[config.mk]
export PLATFORM = ihp-sg13g2
export DESIGN_NAME = muldiv_unit_flat
export DESIGN_NICKNAME = d
export VERILOG_FILES = /design/src/rtl/muldiv_pkg.sv /design/src/rtl/muldiv_if.sv /design/src/rtl/divu_step.sv /design/src/rtl/muldiv_unit.sv /design/src/flat_wrapper.sv
export SDC_FILE = /design/constraint.sdc
export NUM_CORES = 1
export LEC_CHECK = 0
export ABC_AREA = 1
export BUFFER_PORTS_ARGS = -buffer_cell sg13g2_buf_1
export CAP_MARGIN = 0
export CORE_MARGIN = 20
export CORE_UTILIZATION = 50
export DETAILED_ROUTE_END_ITERATION = 6
export HOLD_SLACK_MARGIN = 0.12
export PLACE_DENSITY = 0.67
export SYNTH_ARGS = -nofsm -noshare
export SYNTH_HDL_FRONTEND = slang
export SYNTH_SLANG_ARGS = --single-unit
export TNS_END_PERCENT = 1
[constraint.sdc]
create_clock -name clk -period 6.1 [get_ports clk]
set_clock_uncertainty 0.05 [all_clocks]
set_input_delay 0.915 -clock clk [delete_from_list [all_inputs] [get_ports clk]]
set_output_delay 0.915 -clock clk [all_outputs]
set_load 0.1 [all_outputs]
[src/rtl/muldiv_pkg.sv]
// Shared definitions for the HI/LO multiply/divide unit: decoder ALU codes and FSM states.
// Latency: n/a (definitions only).
// Backpressure: n/a.
package muldiv_pkg;

    // Decoder alucontrol codes, shared with the decoder and main ALU
    localparam logic [2:0] ALU_MULU = 3'b011;
    localparam logic [2:0] ALU_DIVU = 3'b111;
    localparam logic [2:0] ALU_MFHI = 3'b100;
    localparam logic [2:0] ALU_MFLO = 3'b101;

    typedef enum logic [1:0] {
        ST_IDLE = 2'd0,
        ST_MUL  = 2'd1,
        ST_DIV  = 2'd2
    } state_t;

endpackage

[src/rtl/muldiv_if.sv]
// Decoder-to-muldiv bundle: issue strobe, ALU code, operands, read value, status and HI/LO.
// Latency: n/a (wires only).
// Backpressure: stall is returned to the decoder while an mfhi/mflo hits a busy unit.
interface muldiv_if #(parameter int WIDTH = 32);

    logic             start;
    logic [2:0]       alucontrol;
    logic [WIDTH-1:0] srca;
    logic [WIDTH-1:0] srcb;
    logic [WIDTH-1:0] result;
    logic             busy;
    logic             done;
    logic             stall;
    logic [WIDTH-1:0] hi;
    logic [WIDTH-1:0] lo;

    // master: instruction decoder side
    modport master (
        output start, alucontrol, srca, srcb,
        input  result, busy, done, stall, hi, lo
    );

    // slave: the multiply/divide unit
    modport slave (
        input  start, alucontrol, srca, srcb,
        output result, busy, done, stall, hi, lo
    );

endinterface

[src/rtl/divu_step.sv]
// One restoring-division iteration: shift in a dividend bit, trial-subtract, keep or restore.
// Latency: purely combinational.
// Backpressure: none. Ports: rem/dbit/divisor in, rem_next/qbit out.
module divu_step #(
    parameter int WIDTH = 32
) (
    input  logic [WIDTH:0]   rem,
    input  logic             dbit,
    input  logic [WIDTH-1:0] divisor,
    output logic [WIDTH:0]   rem_next,
    output logic             qbit
);

    // One extra bit over the remainder so the sign of the trial difference is explicit
    logic [WIDTH+1:0] shifted;
    logic [WIDTH+1:0] diff;

    always_comb begin
        shifted  = {rem, dbit};
        diff     = shifted - {2'b00, divisor};
        qbit     = ~diff[WIDTH+1];
        rem_next = qbit ? diff[WIDTH:0] : shifted[WIDTH:0];
    end

endmodule

[src/rtl/muldiv_unit.sv]
// Iterative unsigned multu/divu with HI/LO registers plus mfhi/mflo read-out.
// Latency: WIDTH+1 cycles issue-to-done (multu is 1 cycle when MULDIV_FAST_MUL_EN is defined).
// Backpressure: starts while busy are dropped; stall asks the decoder to hold an mfhi/mflo.
// Ports: clk, reset (sync, active-high), bus (muldiv_if.slave).
module muldiv_unit
    import muldiv_pkg::*;
#(
    parameter int WIDTH = 32
) (
    input  logic     clk,
    input  logic     reset,
    muldiv_if.slave  bus
);

    localparam int CW = $clog2(WIDTH);

    state_t           state;
    logic             busy;
    logic             done;
    logic [WIDTH-1:0] hi;
    logic [WIDTH-1:0] lo;
    logic [CW-1:0]    cnt;
    logic             last;

    // Divide datapath
    logic [WIDTH:0]   rem;
    logic [WIDTH-1:0] quo;
    logic [WIDTH-1:0] dvsr;
    logic [WIDTH:0]   rem_n;
    logic             qbit;

    assign last = (cnt == CW'(WIDTH - 1));

    divu_step #(.WIDTH(WIDTH)) u_divu_step (
        .rem      (rem),
        .dbit     (quo[WIDTH-1]),
        .divisor  (dvsr),
        .rem_next (rem_n),
        .qbit     (qbit)
    );

`ifdef MULDIV_FAST_MUL_EN
`else
    // Shift-add multiply: multiplicand moves left, multiplier moves right
    logic [2*WIDTH-1:0] acc;
    logic [2*WIDTH-1:0] mcand;
    logic [WIDTH-1:0]   mplier;
    logic [2*WIDTH-1:0] acc_n;

    assign acc_n = acc + (mplier[0] ? mcand : '0);
`endif

    always_ff @(posedge clk) begin
        if (reset) begin
            state  <= ST_IDLE;
            busy   <= 1'b0;
            done   <= 1'b0;
            hi     <= '0;
            lo     <= '0;
            cnt    <= '0;
            rem    <= '0;
            quo    <= '0;
            dvsr   <= '0;
`ifdef MULDIV_FAST_MUL_EN
`else
            acc    <= '0;
            mcand  <= '0;
            mplier <= '0;
`endif
        end else begin
            done <= 1'b0;
            case (state)
                ST_IDLE: begin
                    if (bus.start && bus.alucontrol == ALU_MULU) begin
`ifdef MULDIV_FAST_MUL_EN
                        {hi, lo} <= {{WIDTH{1'b0}}, bus.srca} * {{WIDTH{1'b0}}, bus.srcb};
                        done     <= 1'b1;
`else
                        acc    <= '0;
                        mcand  <= {{WIDTH{1'b0}}, bus.srca};
                        mplier <= bus.srcb;
                        cnt    <= '0;
                        busy   <= 1'b1;
                        state  <= ST_MUL;
`endif
                    end else if (bus.start && bus.alucontrol == ALU_DIVU) begin
                        rem   <= '0;
                        quo   <= bus.srca;
                        dvsr  <= bus.srcb;
                        cnt   <= '0;
                        busy  <= 1'b1;
                        state <= ST_DIV;
                    end
                end
`ifdef MULDIV_FAST_MUL_EN
`else
                ST_MUL: begin
                    acc    <= acc_n;
                    mcand  <= mcand << 1;
                    mplier <= mplier >> 1;
                    cnt    <= cnt + CW'(1);
                    if (last) begin
                        hi    <= acc_n[2*WIDTH-1:WIDTH];
                        lo    <= acc_n[WIDTH-1:0];
                        busy  <= 1'b0;
                        done  <= 1'b1;
                        state <= ST_IDLE;
                    end
                end
`endif
                ST_DIV: begin
                    // Dividend bits leave the top of quo while quotient bits enter the bottom.
                    // A zero divisor always "succeeds", yielding all-ones and remainder = dividend.
                    rem <= rem_n;
                    quo <= {quo[WIDTH-2:0], qbit};
                    cnt <= cnt + CW'(1);
                    if (last) begin
                        lo    <= {quo[WIDTH-2:0], qbit};
                        hi    <= rem_n[WIDTH-1:0];
                        busy  <= 1'b0;
                        done  <= 1'b1;
                        state <= ST_IDLE;
                    end
                end
                default: state <= ST_IDLE;
            endcase
        end
    end

    always_comb begin
        bus.result = '0;
        if (bus.alucontrol == ALU_MFHI)
            bus.result = hi;
        else if (bus.alucontrol == ALU_MFLO)
            bus.result = lo;
    end

    assign bus.stall = busy & bus.start &
                       ((bus.alucontrol == ALU_MFHI) | (bus.alucontrol == ALU_MFLO));
    assign bus.busy  = busy;
    assign bus.done  = done;
    assign bus.hi    = hi;
    assign bus.lo    = lo;

endmodule

[src/flat_wrapper.sv]
// flat-port wrapper written by rule: the top's interface ports become plain ports
module muldiv_unit_flat import muldiv_pkg::*;
#(
    parameter int WIDTH = 32
)
  (clk, reset, bus_start, bus_alucontrol, bus_srca, bus_srcb, bus_result, bus_busy, bus_done, bus_stall, bus_hi, bus_lo);
  muldiv_if #(.WIDTH(WIDTH)) bus_i ();
  input  logic clk;
  input  logic reset;
  input wire logic [$bits(bus_i.start)-1:0] bus_start;
  input wire logic [$bits(bus_i.alucontrol)-1:0] bus_alucontrol;
  input wire logic [$bits(bus_i.srca)-1:0] bus_srca;
  input wire logic [$bits(bus_i.srcb)-1:0] bus_srcb;
  output wire logic [$bits(bus_i.result)-1:0] bus_result;
  output wire logic [$bits(bus_i.busy)-1:0] bus_busy;
  output wire logic [$bits(bus_i.done)-1:0] bus_done;
  output wire logic [$bits(bus_i.stall)-1:0] bus_stall;
  output wire logic [$bits(bus_i.hi)-1:0] bus_hi;
  output wire logic [$bits(bus_i.lo)-1:0] bus_lo;
  assign bus_i.start = bus_start;
  assign bus_i.alucontrol = bus_alucontrol;
  assign bus_i.srca = bus_srca;
  assign bus_i.srcb = bus_srcb;
  assign bus_result = bus_i.result;
  assign bus_busy = bus_i.busy;
  assign bus_done = bus_i.done;
  assign bus_stall = bus_i.stall;
  assign bus_hi = bus_i.hi;
  assign bus_lo = bus_i.lo;
  muldiv_unit #(.WIDTH(WIDTH)) u_core (.clk(clk), .reset(reset), .bus(bus_i));
endmodule
==> results of run 1 <==
## path summary, 6_finish.rpt
| kind | depth (start not counted) | to | slack (ps) | from |
|---|---|---|---|---|
| worst max register to register | 40 | u_core.rem[11] | 2180 | u_core.quo[31] |
| worst min register to register | 2 | u_core.cnt[2] | 240 | u_core.cnt[2] |
| worst min-delay path | 2 | u_core.cnt[2] | 240 | u_core.cnt[2] |
| worst max-delay path | 40 | u_core.rem[11] | 2180 | u_core.quo[31] |
## power by group through the flow
stage / combinational (µW) / sequential (µW) / clock, µW
CTS: 450 / 3020 / 1950
detailed placement: 448 / 3050 / 0
global placement: 442 / 3040 / 0
floorplan: 433 / 3040 / 0
global route: 509 / 3020 / 2030
finish: 456 / 3020 / 1930
## layer usage
metal	GRT usage, %	share of wire, %	vias up
Metal5	0	0.046	-
Metal4	0.267	3.8	9
Metal3	17.6	44	453
Metal2	26.7	52	8840
Metal1	-	-	10100
## logic make-up after synthesis
logic type / share of synthesized area, %
AO/OA/AOI/OAI: 22.0
flip-flops: 42.8
buffers and inverters: 11.1
XOR/XNOR: 3.46
other: 0.0192
AND/OR/NAND/NOR: 20.7
## metrics by stage
step	util [%]	instance area [µm²]	worst slack (ps)	hold WS, ps	power [µW]
2_1_floorplan	-	40200	3130	214	3470
3_3_place_gp	54.3	40600	2340	224	3490
3_5_place_dp	54.3	40600	2210	238	3490
4_1_cts	57.5	43000	2200	245	5420
5_1_grt	57.5	43000	1800	258	5560
6_report	57.5	43000	2180	240	5410
## flip-flops by register name (all words and copies together) (netlist names), 32 cells and up
name           count
u_core.acc        64
u_core.mcand      64
u_core.rem        33
u_core.bus.hi     32
u_core.bus.lo     32
u_core.dvsr       32
u_core.mplier     32
u_core.quo        32
## cells in the mapped netlist (3+ instances only)
| cell | count | share of area, % |
|---|---|---|
| buf_16 | 12 | 1.4 |
| buf_2 | 9 | 0.22 |
| and3_1 | 4 | 0.13 |
| and2_1 | 12 | 0.29 |
| nand2_1 | 347 | 6.7 |
| a21oi_2 | 25 | 0.96 |
| nor2_1 | 217 | 4.2 |
| xnor2_1 | 78 | 3.0 |
| a22oi_1 | 57 | 1.6 |
| nor3_1 | 61 | 1.5 |
| inv_2 | 8 | 0.15 |
| xor2_1 | 12 | 0.46 |
| nor2b_1 | 75 | 1.8 |
| inv_1 | 312 | 4.5 |
| o21ai_1 | 213 | 5.1 |
| a21o_1 | 3 | 0.10 |
| nand2b_1 | 45 | 1.1 |
| a21oi_1 | 522 | 13 |
| dfrbpq_1 | 330 | 43 |
| nand2b_2 | 11 | 0.42 |
| nand2_2 | 100 | 2.9 |
| buf_1 | 126 | 2.4 |
| a221oi_1 | 44 | 1.7 |
| nand3_1 | 64 | 1.5 |
| buf_8 | 34 | 2.1 |
| nor4_1 | 3 | 0.086 |
## critical path, delay by kind of cell, from the launching register on
kind | cells | cell delay (ps)
DFF | 1 | 200
and+or+nand+nor | 30 | 2100
AOI/OAI and AO/OA | 6 | 560
buffers and inverters | 4 | 870
## cells in the final DEF, fill, tap and decap left out, drive strengths merged, types with 56 or more instances in the layout
cell type / Yosys / layout
inv: 322 / 322
nand3: 64 / 64
nand2: 447 / 447
tiehi: 1 / 330
nor3: 61 / 61
o21ai: 213 / 213
nand2b: 56 / 56
a22oi: 57 / 57
dfrbpq: 330 / 330
xnor2: 78 / 78
nor2b: 76 / 76
a21oi: 547 / 547
nor2: 219 / 219
buf: 183 / 441
## area by class of cell
cell class                      count  area share, %
Clock buffer                       58           5.66
Inverter                          322           4.14
Multi-Input combinational cell   1897           40.6
Sequential cell                   330           37.6
Tie cell                          330           5.57
Timing Repair Buffer              383           6.47
==> reports/results.txt, run 1 <==
Routed length on Metal2: 43800 µm
Pwr/cell area: 126 mW/mm²
Finished Layout Cells: 3320
Fillers: 4256
Starting Density: 50.6%
CTS resizes: 0
CP endpoint kind: flip-flop
N_taps: 0
WP data arrival: 4070 ps
Placed Cells: 3262
Final net count: 3385
Area of the multi-input gates: 0.0174 mm²
Max_slew headroom: 77.6%
Worst skew pair latency: 340 ps
Netlist Area Pre-Place: 0.0378 mm²
VDD IR max: 3.78 mV
Delay of the slowest critical-path stage: 260 ps
Max clock buf depth: 3
Routed wl Metal3: 37000 µm
Overflow after GRT: 0
GP Congestion: 0.543
Crit Path Class: reg2reg
Top FF cell, synth: dfrbpq_1
CTS tree: done
Yosys cell types: 33
Num ports: 169
DP Wirelength: 69800 µm
Pins over their fanout limit: 0
Setup_tns: 0 ps
Total GRT Usage: 10.9%
CTS Root Cell: buf_8
Drt total wl: 84100 µm
Die area: 0.0992 mm²
Startpoint Class: flip-flop
Post-layout min period: 3920 ps
Synth warn: 1
First-pass GRT wire length: 129000 µm
Die Width: 315 µm
Most used cell, CP: nand2_2
Combinational share of power: 8.4%
Hold crit path type: reg2reg
Initial drt markers: 1154
Status: complete, no violations
Slew @ Worst Pin: 563 ps
Sequential power share: 55.8%
Pre-antenna DRT Iters: 5
Switch Pwr: 1010 µW
Yosys reg bits: 330
Cells after Synth: 2735
P&R area growth vs syn: 13.8%
Metal4 wire length: 3220 µm
Cts hold-fix bufs: 0
Number of setup violations in the final report: 0
Largest net degree at the start of global routing: 9
Post-route ant nets: 0
Critical Path RT: 6250 ps
Via-to-Cell Ratio: 5.85
Clk sinks: 330
Port Buffer Count: 168
Post-CTS Setup Repair Bufs: 0
Unrepaired setup endpoints after global routing: no
Leakage: 2.15 µW
Syn_area_per_cell: 13.8 µm²
Clock-pin slew on the worst setup and hold paths: 30 ps
MaxCap Viol Count: 0
H-tree depth: 3
Site row count: 72
Share of post-route cells with drive strength above 1: 6.23%
Diodes inserted: 0
Fin crit share: 64.3%
Sequential share of the synthesized area: 42.8%
Total CTS buffers: 51
FF/Latch Area: 0.0162 mm²
Routed WL per cell: 25.3 µm
CP max FO: 8
# DRC: 0
Core region area: 0.0747 mm²
Final Hold Viols: 0
Fmax: 255 MHz
Sw Share: 18.6%
Vias: 19400
Clock power frac: 35.7%
Antenna violations before repair: 0
Die height: 315 µm
Internal: 4400 µW
Vias in the first global route: 19300
Max-slew violation count: 0
Slowest stage cell, crit path: buf_1
Power figures use the tool's default switching activity.
==> inputs of run 2 (changes only) <==
--- a/config.mk
+++ b/config.mk
@@ -5,14 +5,14 @@
 export SDC_FILE = /design/constraint.sdc
 export NUM_CORES = 1
 export LEC_CHECK = 0
-export ABC_AREA = 1
+export ABC_AREA = 0
 export BUFFER_PORTS_ARGS = -buffer_cell sg13g2_buf_1
 export CAP_MARGIN = 0
 export CORE_MARGIN = 20
 export CORE_UTILIZATION = 50
 export DETAILED_ROUTE_END_ITERATION = 6
 export HOLD_SLACK_MARGIN = 0.12
-export PLACE_DENSITY = 0.67
+export PLACE_DENSITY = 0.66
 export SYNTH_ARGS = -nofsm -noshare
 export SYNTH_HDL_FRONTEND = slang
 export SYNTH_SLANG_ARGS = --single-unit
==> constraint.sdc (replaced) <==
create_clock -name clk -period 4 [get_ports clk]
set_clock_uncertainty 0.05 [all_clocks]
set_input_delay 0.6 -clock clk [delete_from_list [all_inputs] [get_ports clk]]
set_output_delay 0.6 -clock clk [all_outputs]
set_load 0.1 [all_outputs]
==> run 2 against run 1 <==
  * Count of clock-buffer cells in the layout stayed put
  * First-iteration DRC count is 34% higher
  * Cell count is 14% higher
  * Routed wire length is 24% higher
  * Die area is 14% higher
  * Non-clock buffer count is 118 higher
  * Sequential power is 51% higher
  * Maximum frequency is 3.9% higher
  * Combinational power is 36% higher
  * Critical path depth is 21 lower
  * Core utilization is 1.2 points lower
==> reports/results.txt, run 2 <==
Status: complete, no violations
Yosys cell types: 41
Total CTS buffers: 51
Fin crit share: 94.3%
H-tree depth: 3
VDD IR max: 5.56 mV
N_taps: 0
Commonest non-fill, non-tap cells in the layout: nand2_1, buf_1, a21oi_1
P&R area growth vs syn: 10.7%
Synth top area cells: dfrbpq_1, nand2_1, a21oi_1
MaxCap Viol Count: 0
Critical Path RT: 4090 ps
Number of setup violations in the final report: 0
DP Wirelength: 84900 µm
Cts hold-fix bufs: 0
Post-layout min period: 3770 ps
Worst Setup SP: u_core.mcand[1]
Drt total wl: 104000 µm
Die height: 336 µm
CP endpoint kind: flip-flop
Post-synth top cells: nand2_1, a21oi_1, dfrbpq_1
Vias: 23900
Compound-Gate Fraction of Synth Area: 20.8%
Largest family of logic cells by synthesized area: simple AND/OR/NAND/NOR gates
Yosys reg bits: 330
Die area: 0.113 mm²
Final instance area: 0.0484 mm²
Share of post-route cells with drive strength above 1: 2.36%
Multiplexer share of the synthesized area: 0.913%
Pwr/cell area: 173 mW/mm²
Core region area: 0.0859 mm²
Overflow after GRT: 0
CTS Root Cell: buf_16
Worst r2r path cells: 19
Pre-antenna DRT Iters: 5
Commonest non-fill, non-tap cell in the layout: nand2_1
Initial drt markers: 1551
Hold depth: 2
Leakage: 2.53 µW
Worst skew pair latency: 290 ps
Hold Path Sink: u_core.rem[26]
Via-to-Cell Ratio: 6.33
Port Buffer Count: 168
Slew @ Worst Pin: 717 ps
Final net count: 3834
Synth top area share: 37.0%
Starting Density: 50.9%
Crit Path Class: reg2reg
Post-synthesis xor/xnor area fraction: 6.14%
Synth warn: 1
Worst hold start: u_core.rem[26]
Area after DPL: 0.0457 mm²
CTS tree: done
Unrepaired setup endpoints after global routing: yes
GP Congestion: 0.514
Post-route ant nets: 0
Num ports: 169
Cells after Synth: 3283
Cell taking the most area after synthesis: dfrbpq_1
# DRC: 0
Total GRT Usage: 11.8%
Max clock buf depth: 3
Largest net degree at the start of global routing: 9
Routed WL per cell: 27.6 µm
Top FF cell, synth: dfrbpq_1
R2R setup slack: 230 ps
Clk sinks: 330
Hold crit path type: reg2reg
Diodes inserted: 0
CP max FO: 7
Pins over their fanout limit: 0
Die Width: 336 µm
Final Hold Viols: 0
First-pass GRT wire length: 159000 µm
Clock-pin slew on the worst setup and hold paths: 30 ps
Launch point of the worst reg-to-reg path: u_core.mcand[1]
Syn_area_per_cell: 13.3 µm²
Max-slew violation count: 0
Site row count: 77
Fillers: 4939
Max_slew headroom: 71.4%
Simple-gate share of the synthesized area: 24.4%
Antenna violations before repair: 1
Startpoint Class: flip-flop
Top flop regs: u_core.acc x64, u_core.mcand x64, u_core.rem x33
Most frequent cell after synthesis: nand2_1
Fmax: 265 MHz
Vias in the first global route: 22800
Total power: 8370 µW
WP data arrival: 3870 ps
FF-to-FF End: u_core.acc[63]
Sequential share of the synthesized area: 37.0%
Netlist Area Pre-Place: 0.0437 mm²
## run 2: changes by cell type after synthesis, moves of 70 or more
cell / delta
o21ai_1: +70
a22oi_1: +145
a21oi_1: -161
nand2_1: +144
buf_1: +170
nand2_2: -97
xor2_1: +73
inv_1: -192
nor2_1: +105
## run 2: worst max-delay path: stages, from the launching register on
cell,delay [ps]
dfrbpq_1,230
or2_1,140
a221oi_1,210
o21ai_1,200
a221oi_1,300
nor4_2,140
o21ai_1,260
a21oi_2,150
nor2_2,160
a221oi_1,150
or3_1,210
a21oi_1,100
o21ai_1,90
a221oi_1,320
nand3b_1,180
mux2_1,170
or4_1,210
a22oi_1,110
mux2_1,190
o21ai_1,50
## run 2: where the power goes
part	switching, µW	internal (µW)
combinational	425	197
sequential	31.5	4530
clock	1080	2110
## run 2: how the worst max path moves through the flow
stage               cells past startpoint                end  slack (ps)
floorplan                              24     u_core.acc[63]         960
global placement                       20  u_core.bus.hi[15]         400
detailed placement                     19     u_core.acc[63]         310
CTS                                    19     u_core.acc[63]         290
global route                           20     u_core.acc[63]         -20
finish                                 19     u_core.acc[63]         230
## run 2: kinds of logic (layout without fill, tap and decap cells)
group	count (synthesis)	count (layout)
AO/OA/AOI/OAI	923	923
multiplexers	22	22
XOR/XNOR	185	185
other	1	330
AND/OR/NAND/NOR	1298	1298
flip-flops	330	330
buffers and inverters	524	681
## run 2: final cells by class
type	count	area (µm²)	share of cell area, %
flip-flops and latches	330	16200	33.4
repair buffers	501	3660	7.57
tie cells	330	2400	4.95
inverters	122	668	1.38
clock buffers	58	2630	5.44
multi-input cells	2428	22900	47.3
## run 2: timing repair
action                     4_1_cts  5_1_grt
gates resized for setup          0        0
setup buffers                    0        3
hold endpoints to repair         0        0
setup endpoints to repair        0        4
## run 2: metrics by stage
stage | std cells | worst slack (ps) | utilization, % | setup TNS (ps) | hold WS (ps)
global placement | 3708 | 404 | 53.2 | 0 | 224
detailed placement | 3708 | 314 | 53.2 | 0 | 236
finish | 3769 | 228 | 56.3 | 0 | 242
global route | 3769 | -16.1 | 56.3 | -16.1 | 266
floorplan | 3612 | 960 | - | 0 | 213
CTS | 3766 | 290 | 56.3 | 0 | 244
## run 2: routing by layer
metal / track usage [%] / wire length, µm
Metal2: 29.6 / 53500
Metal3: 17.7 / 43100
Metal4: 1.18 / 7310
Metal5: 0 / 162
==> inputs of run 3 (changes only) <==
--- a/config.mk
+++ b/config.mk
@@ -5,14 +5,15 @@
 export SDC_FILE = /design/constraint.sdc
 export NUM_CORES = 1
 export LEC_CHECK = 0
-export ABC_AREA = 0
+export ABC_AREA = 1
 export BUFFER_PORTS_ARGS = -buffer_cell sg13g2_buf_1
 export CAP_MARGIN = 0
 export CORE_MARGIN = 20
 export CORE_UTILIZATION = 50
 export DETAILED_ROUTE_END_ITERATION = 6
 export HOLD_SLACK_MARGIN = 0.12
-export PLACE_DENSITY = 0.66
+export PLACE_DENSITY = 0.67
+export SLEW_MARGIN = 20
 export SYNTH_ARGS = -nofsm -noshare
 export SYNTH_HDL_FRONTEND = slang
 export SYNTH_SLANG_ARGS = --single-unit
==> run 3 against run 2 <==
  * Cell count fell by 12%
  * First-iteration DRC count down 27%
  * Largest power group unchanged
  * Maximum frequency grew 7.0%
  * Register-to-register slack better by 250 ps
  * Power fell by 1.2%
  * Critical endpoint is now u_core.rem[20]
  * Flip-flop and latch count unchanged
  * Critical path type unchanged
  * Worst hold slack got worse by 5.4 ps
  * Cell area decreased by 11%
  * Routed wire length fell by 18%
==> reports/results.txt, run 3 (synthesized netlist as in run 1, its figures left out) <==
Status: complete, no violations
CP endpoint kind: flip-flop
Delay of the slowest critical-path stage: 210 ps
Clock-pin slew on the worst setup and hold paths: 30 ps
MaxCap Viol Count: 0
Pins over their fanout limit: 0
Max-slew violation count: 0
Sequential power share: 55.7%
CTS Root Cell: buf_8
Die height: 315 µm
Commonest non-fill, non-tap cell in the layout: a21oi_1
Die Width: 315 µm
Most used cell, CP: nand2_2
Worst Setup SP: u_core.quo[31]
Initial drt markers: 1126
VDD IR max: 6.29 mV
Switch Pwr: 1560 µW
Final instance area: 0.0430 mm²
Internal: 6710 µW
Post-CTS Setup Repair Bufs: 0
Cts hold-fix bufs: 0
Die area: 0.0992 mm²
Worst hold start: u_core.cnt[4]
Combinational share of power: 8.5%
Number of setup violations in the final report: 0
# DRC: 0
Hold depth: 2
Routed WL per cell: 25.5 µm
Pre-antenna DRT Iters: 5
Num ports: 169
Fin crit share: 88.1%
Slowest stage cell, crit path: o21ai_1
Core region area: 0.0747 mm²
Finished Layout Cells: 3327
Post-route ant nets: 0
Area after DPL: 0.0406 mm²
CTS resizes: 0
Leakage: 2.14 µW
Slew @ Worst Pin: 550 ps
Drt total wl: 84900 µm
Total CTS buffers: 51
Crit Path Class: reg2reg
Diodes inserted: 0
Unrepaired setup endpoints after global routing: no
Share of post-route cells with drive strength above 1: 6.22%
Clock power frac: 35.8%
Final Hold Viols: 0
Vias in the first global route: 19200
H-tree depth: 3
Largest net degree at the start of global routing: 9
Worst skew pair latency: 350 ps
Vias: 19500
Port Buffer Count: 168
Commonest non-fill, non-tap cells in the layout: a21oi_1, buf_1, nand2_1
R2R setup slack: 470 ps
Sw Share: 18.8%
Overflow after GRT: 0
Antenna violations before repair: 0
Launch point of the worst reg-to-reg path: u_core.quo[31]
P&R area growth vs syn: 13.9%
Setup_tns: 0 ps
Site row count: 72
Max clock buf depth: 3
Top flop regs: u_core.acc x64, u_core.mcand x64, u_core.rem x33
Core Util, Final: 57.6%
First-pass GRT wire length: 130000 µm
Max_slew headroom: 78.1%
Worst r2r path cells: 36
Via-to-Cell Ratio: 5.87
Crit path capture: u_core.rem[20]
DP Wirelength: 70000 µm
CP max FO: 8
Placed Cells: 3269
Hold crit path type: reg2reg
CTS tree: done
FF-to-FF End: u_core.rem[20]
Clk sinks: 330
Post-layout min period: 3530 ps
WP data arrival: 3680 ps
Critical Path RT: 4160 ps
GP Congestion: 0.547
Total GRT Usage: 11.0%
Fmax: 284 MHz
Startpoint Class: flip-flop
Final net count: 3392
Starting Density: 50.6%
Pwr/cell area: 192 mW/mm²
N_taps: 0
==> run 3: cell count changes in the layout (fill, tap and decap cells not counted), sizes merged, moves of 24 or more <==
cell	change
a22oi	-145
nand2	-47
nand3	-30
and2	-43
o21ai	-70
buf	-111
a21o	-24
xor2	-73
and3	-27
inv	+200
a21oi	+183
nor2	-107
or2	-30
nand4	-30
==> run 3: cell type report <==
class | instances | area (µm²)
Inverter | 322 | 1780
Sequential cell | 330 | 16200
Multi-Input combinational cell | 1897 | 17400
Clock buffer | 58 | 2430
Tie cell | 330 | 2400
Fill cell | 4285 | 31700
Timing Repair Buffer | 390 | 2830
==> run 3: power groups by stage <==
stage / Clock (µW) / Combinational, µW / Sequential, µW
6_report: 2960 / 701 / 4610
5_1_grt: 3110 / 784 / 4610
4_1_cts: 2980 / 688 / 4610
3_5_place_dp: 0 / 686 / 4650
3_3_place_gp: 0 / 674 / 4640
2_1_floorplan: 0 / 660 / 4630
==> run 3: metrics by stage <==
stage	setup slack (ps)	hold slack [ps]	total power [µW]
floorplan	1050	214	5290
global placement	609	225	5320
detailed placement	531	231	5330
CTS	510	238	8280
global route	99.6	248	8500
finish	474	236	8270
==> run 3: layer usage <==
metal / vias up / global-route usage [%] / routed length [µm]
Metal5: - / 0 / 45
Metal4: 8 / 0.353 / 3550
Metal3: 527 / 17.6 / 37500
Metal2: 8859 / 27.0 / 43800
Metal1: 10100 / - / -
==> run 3: worst min path at each step <==
stage / end / slack [ps]
2_1_floorplan: u_core.cnt[2] / 210
3_3_place_gp: u_core.cnt[4] / 230
3_5_place_dp: u_core.cnt[4] / 230
4_1_cts: u_core.cnt[4] / 240
5_1_grt: u_core.cnt[1] / 250
6_report: u_core.cnt[4] / 240
==> run 3: critical path: cells and delay by family (launching register included) <==
family	cells	cell delay, ps
simple gates	29	2180
flops	1	200
compound gates	5	580
buf+inv	2	360
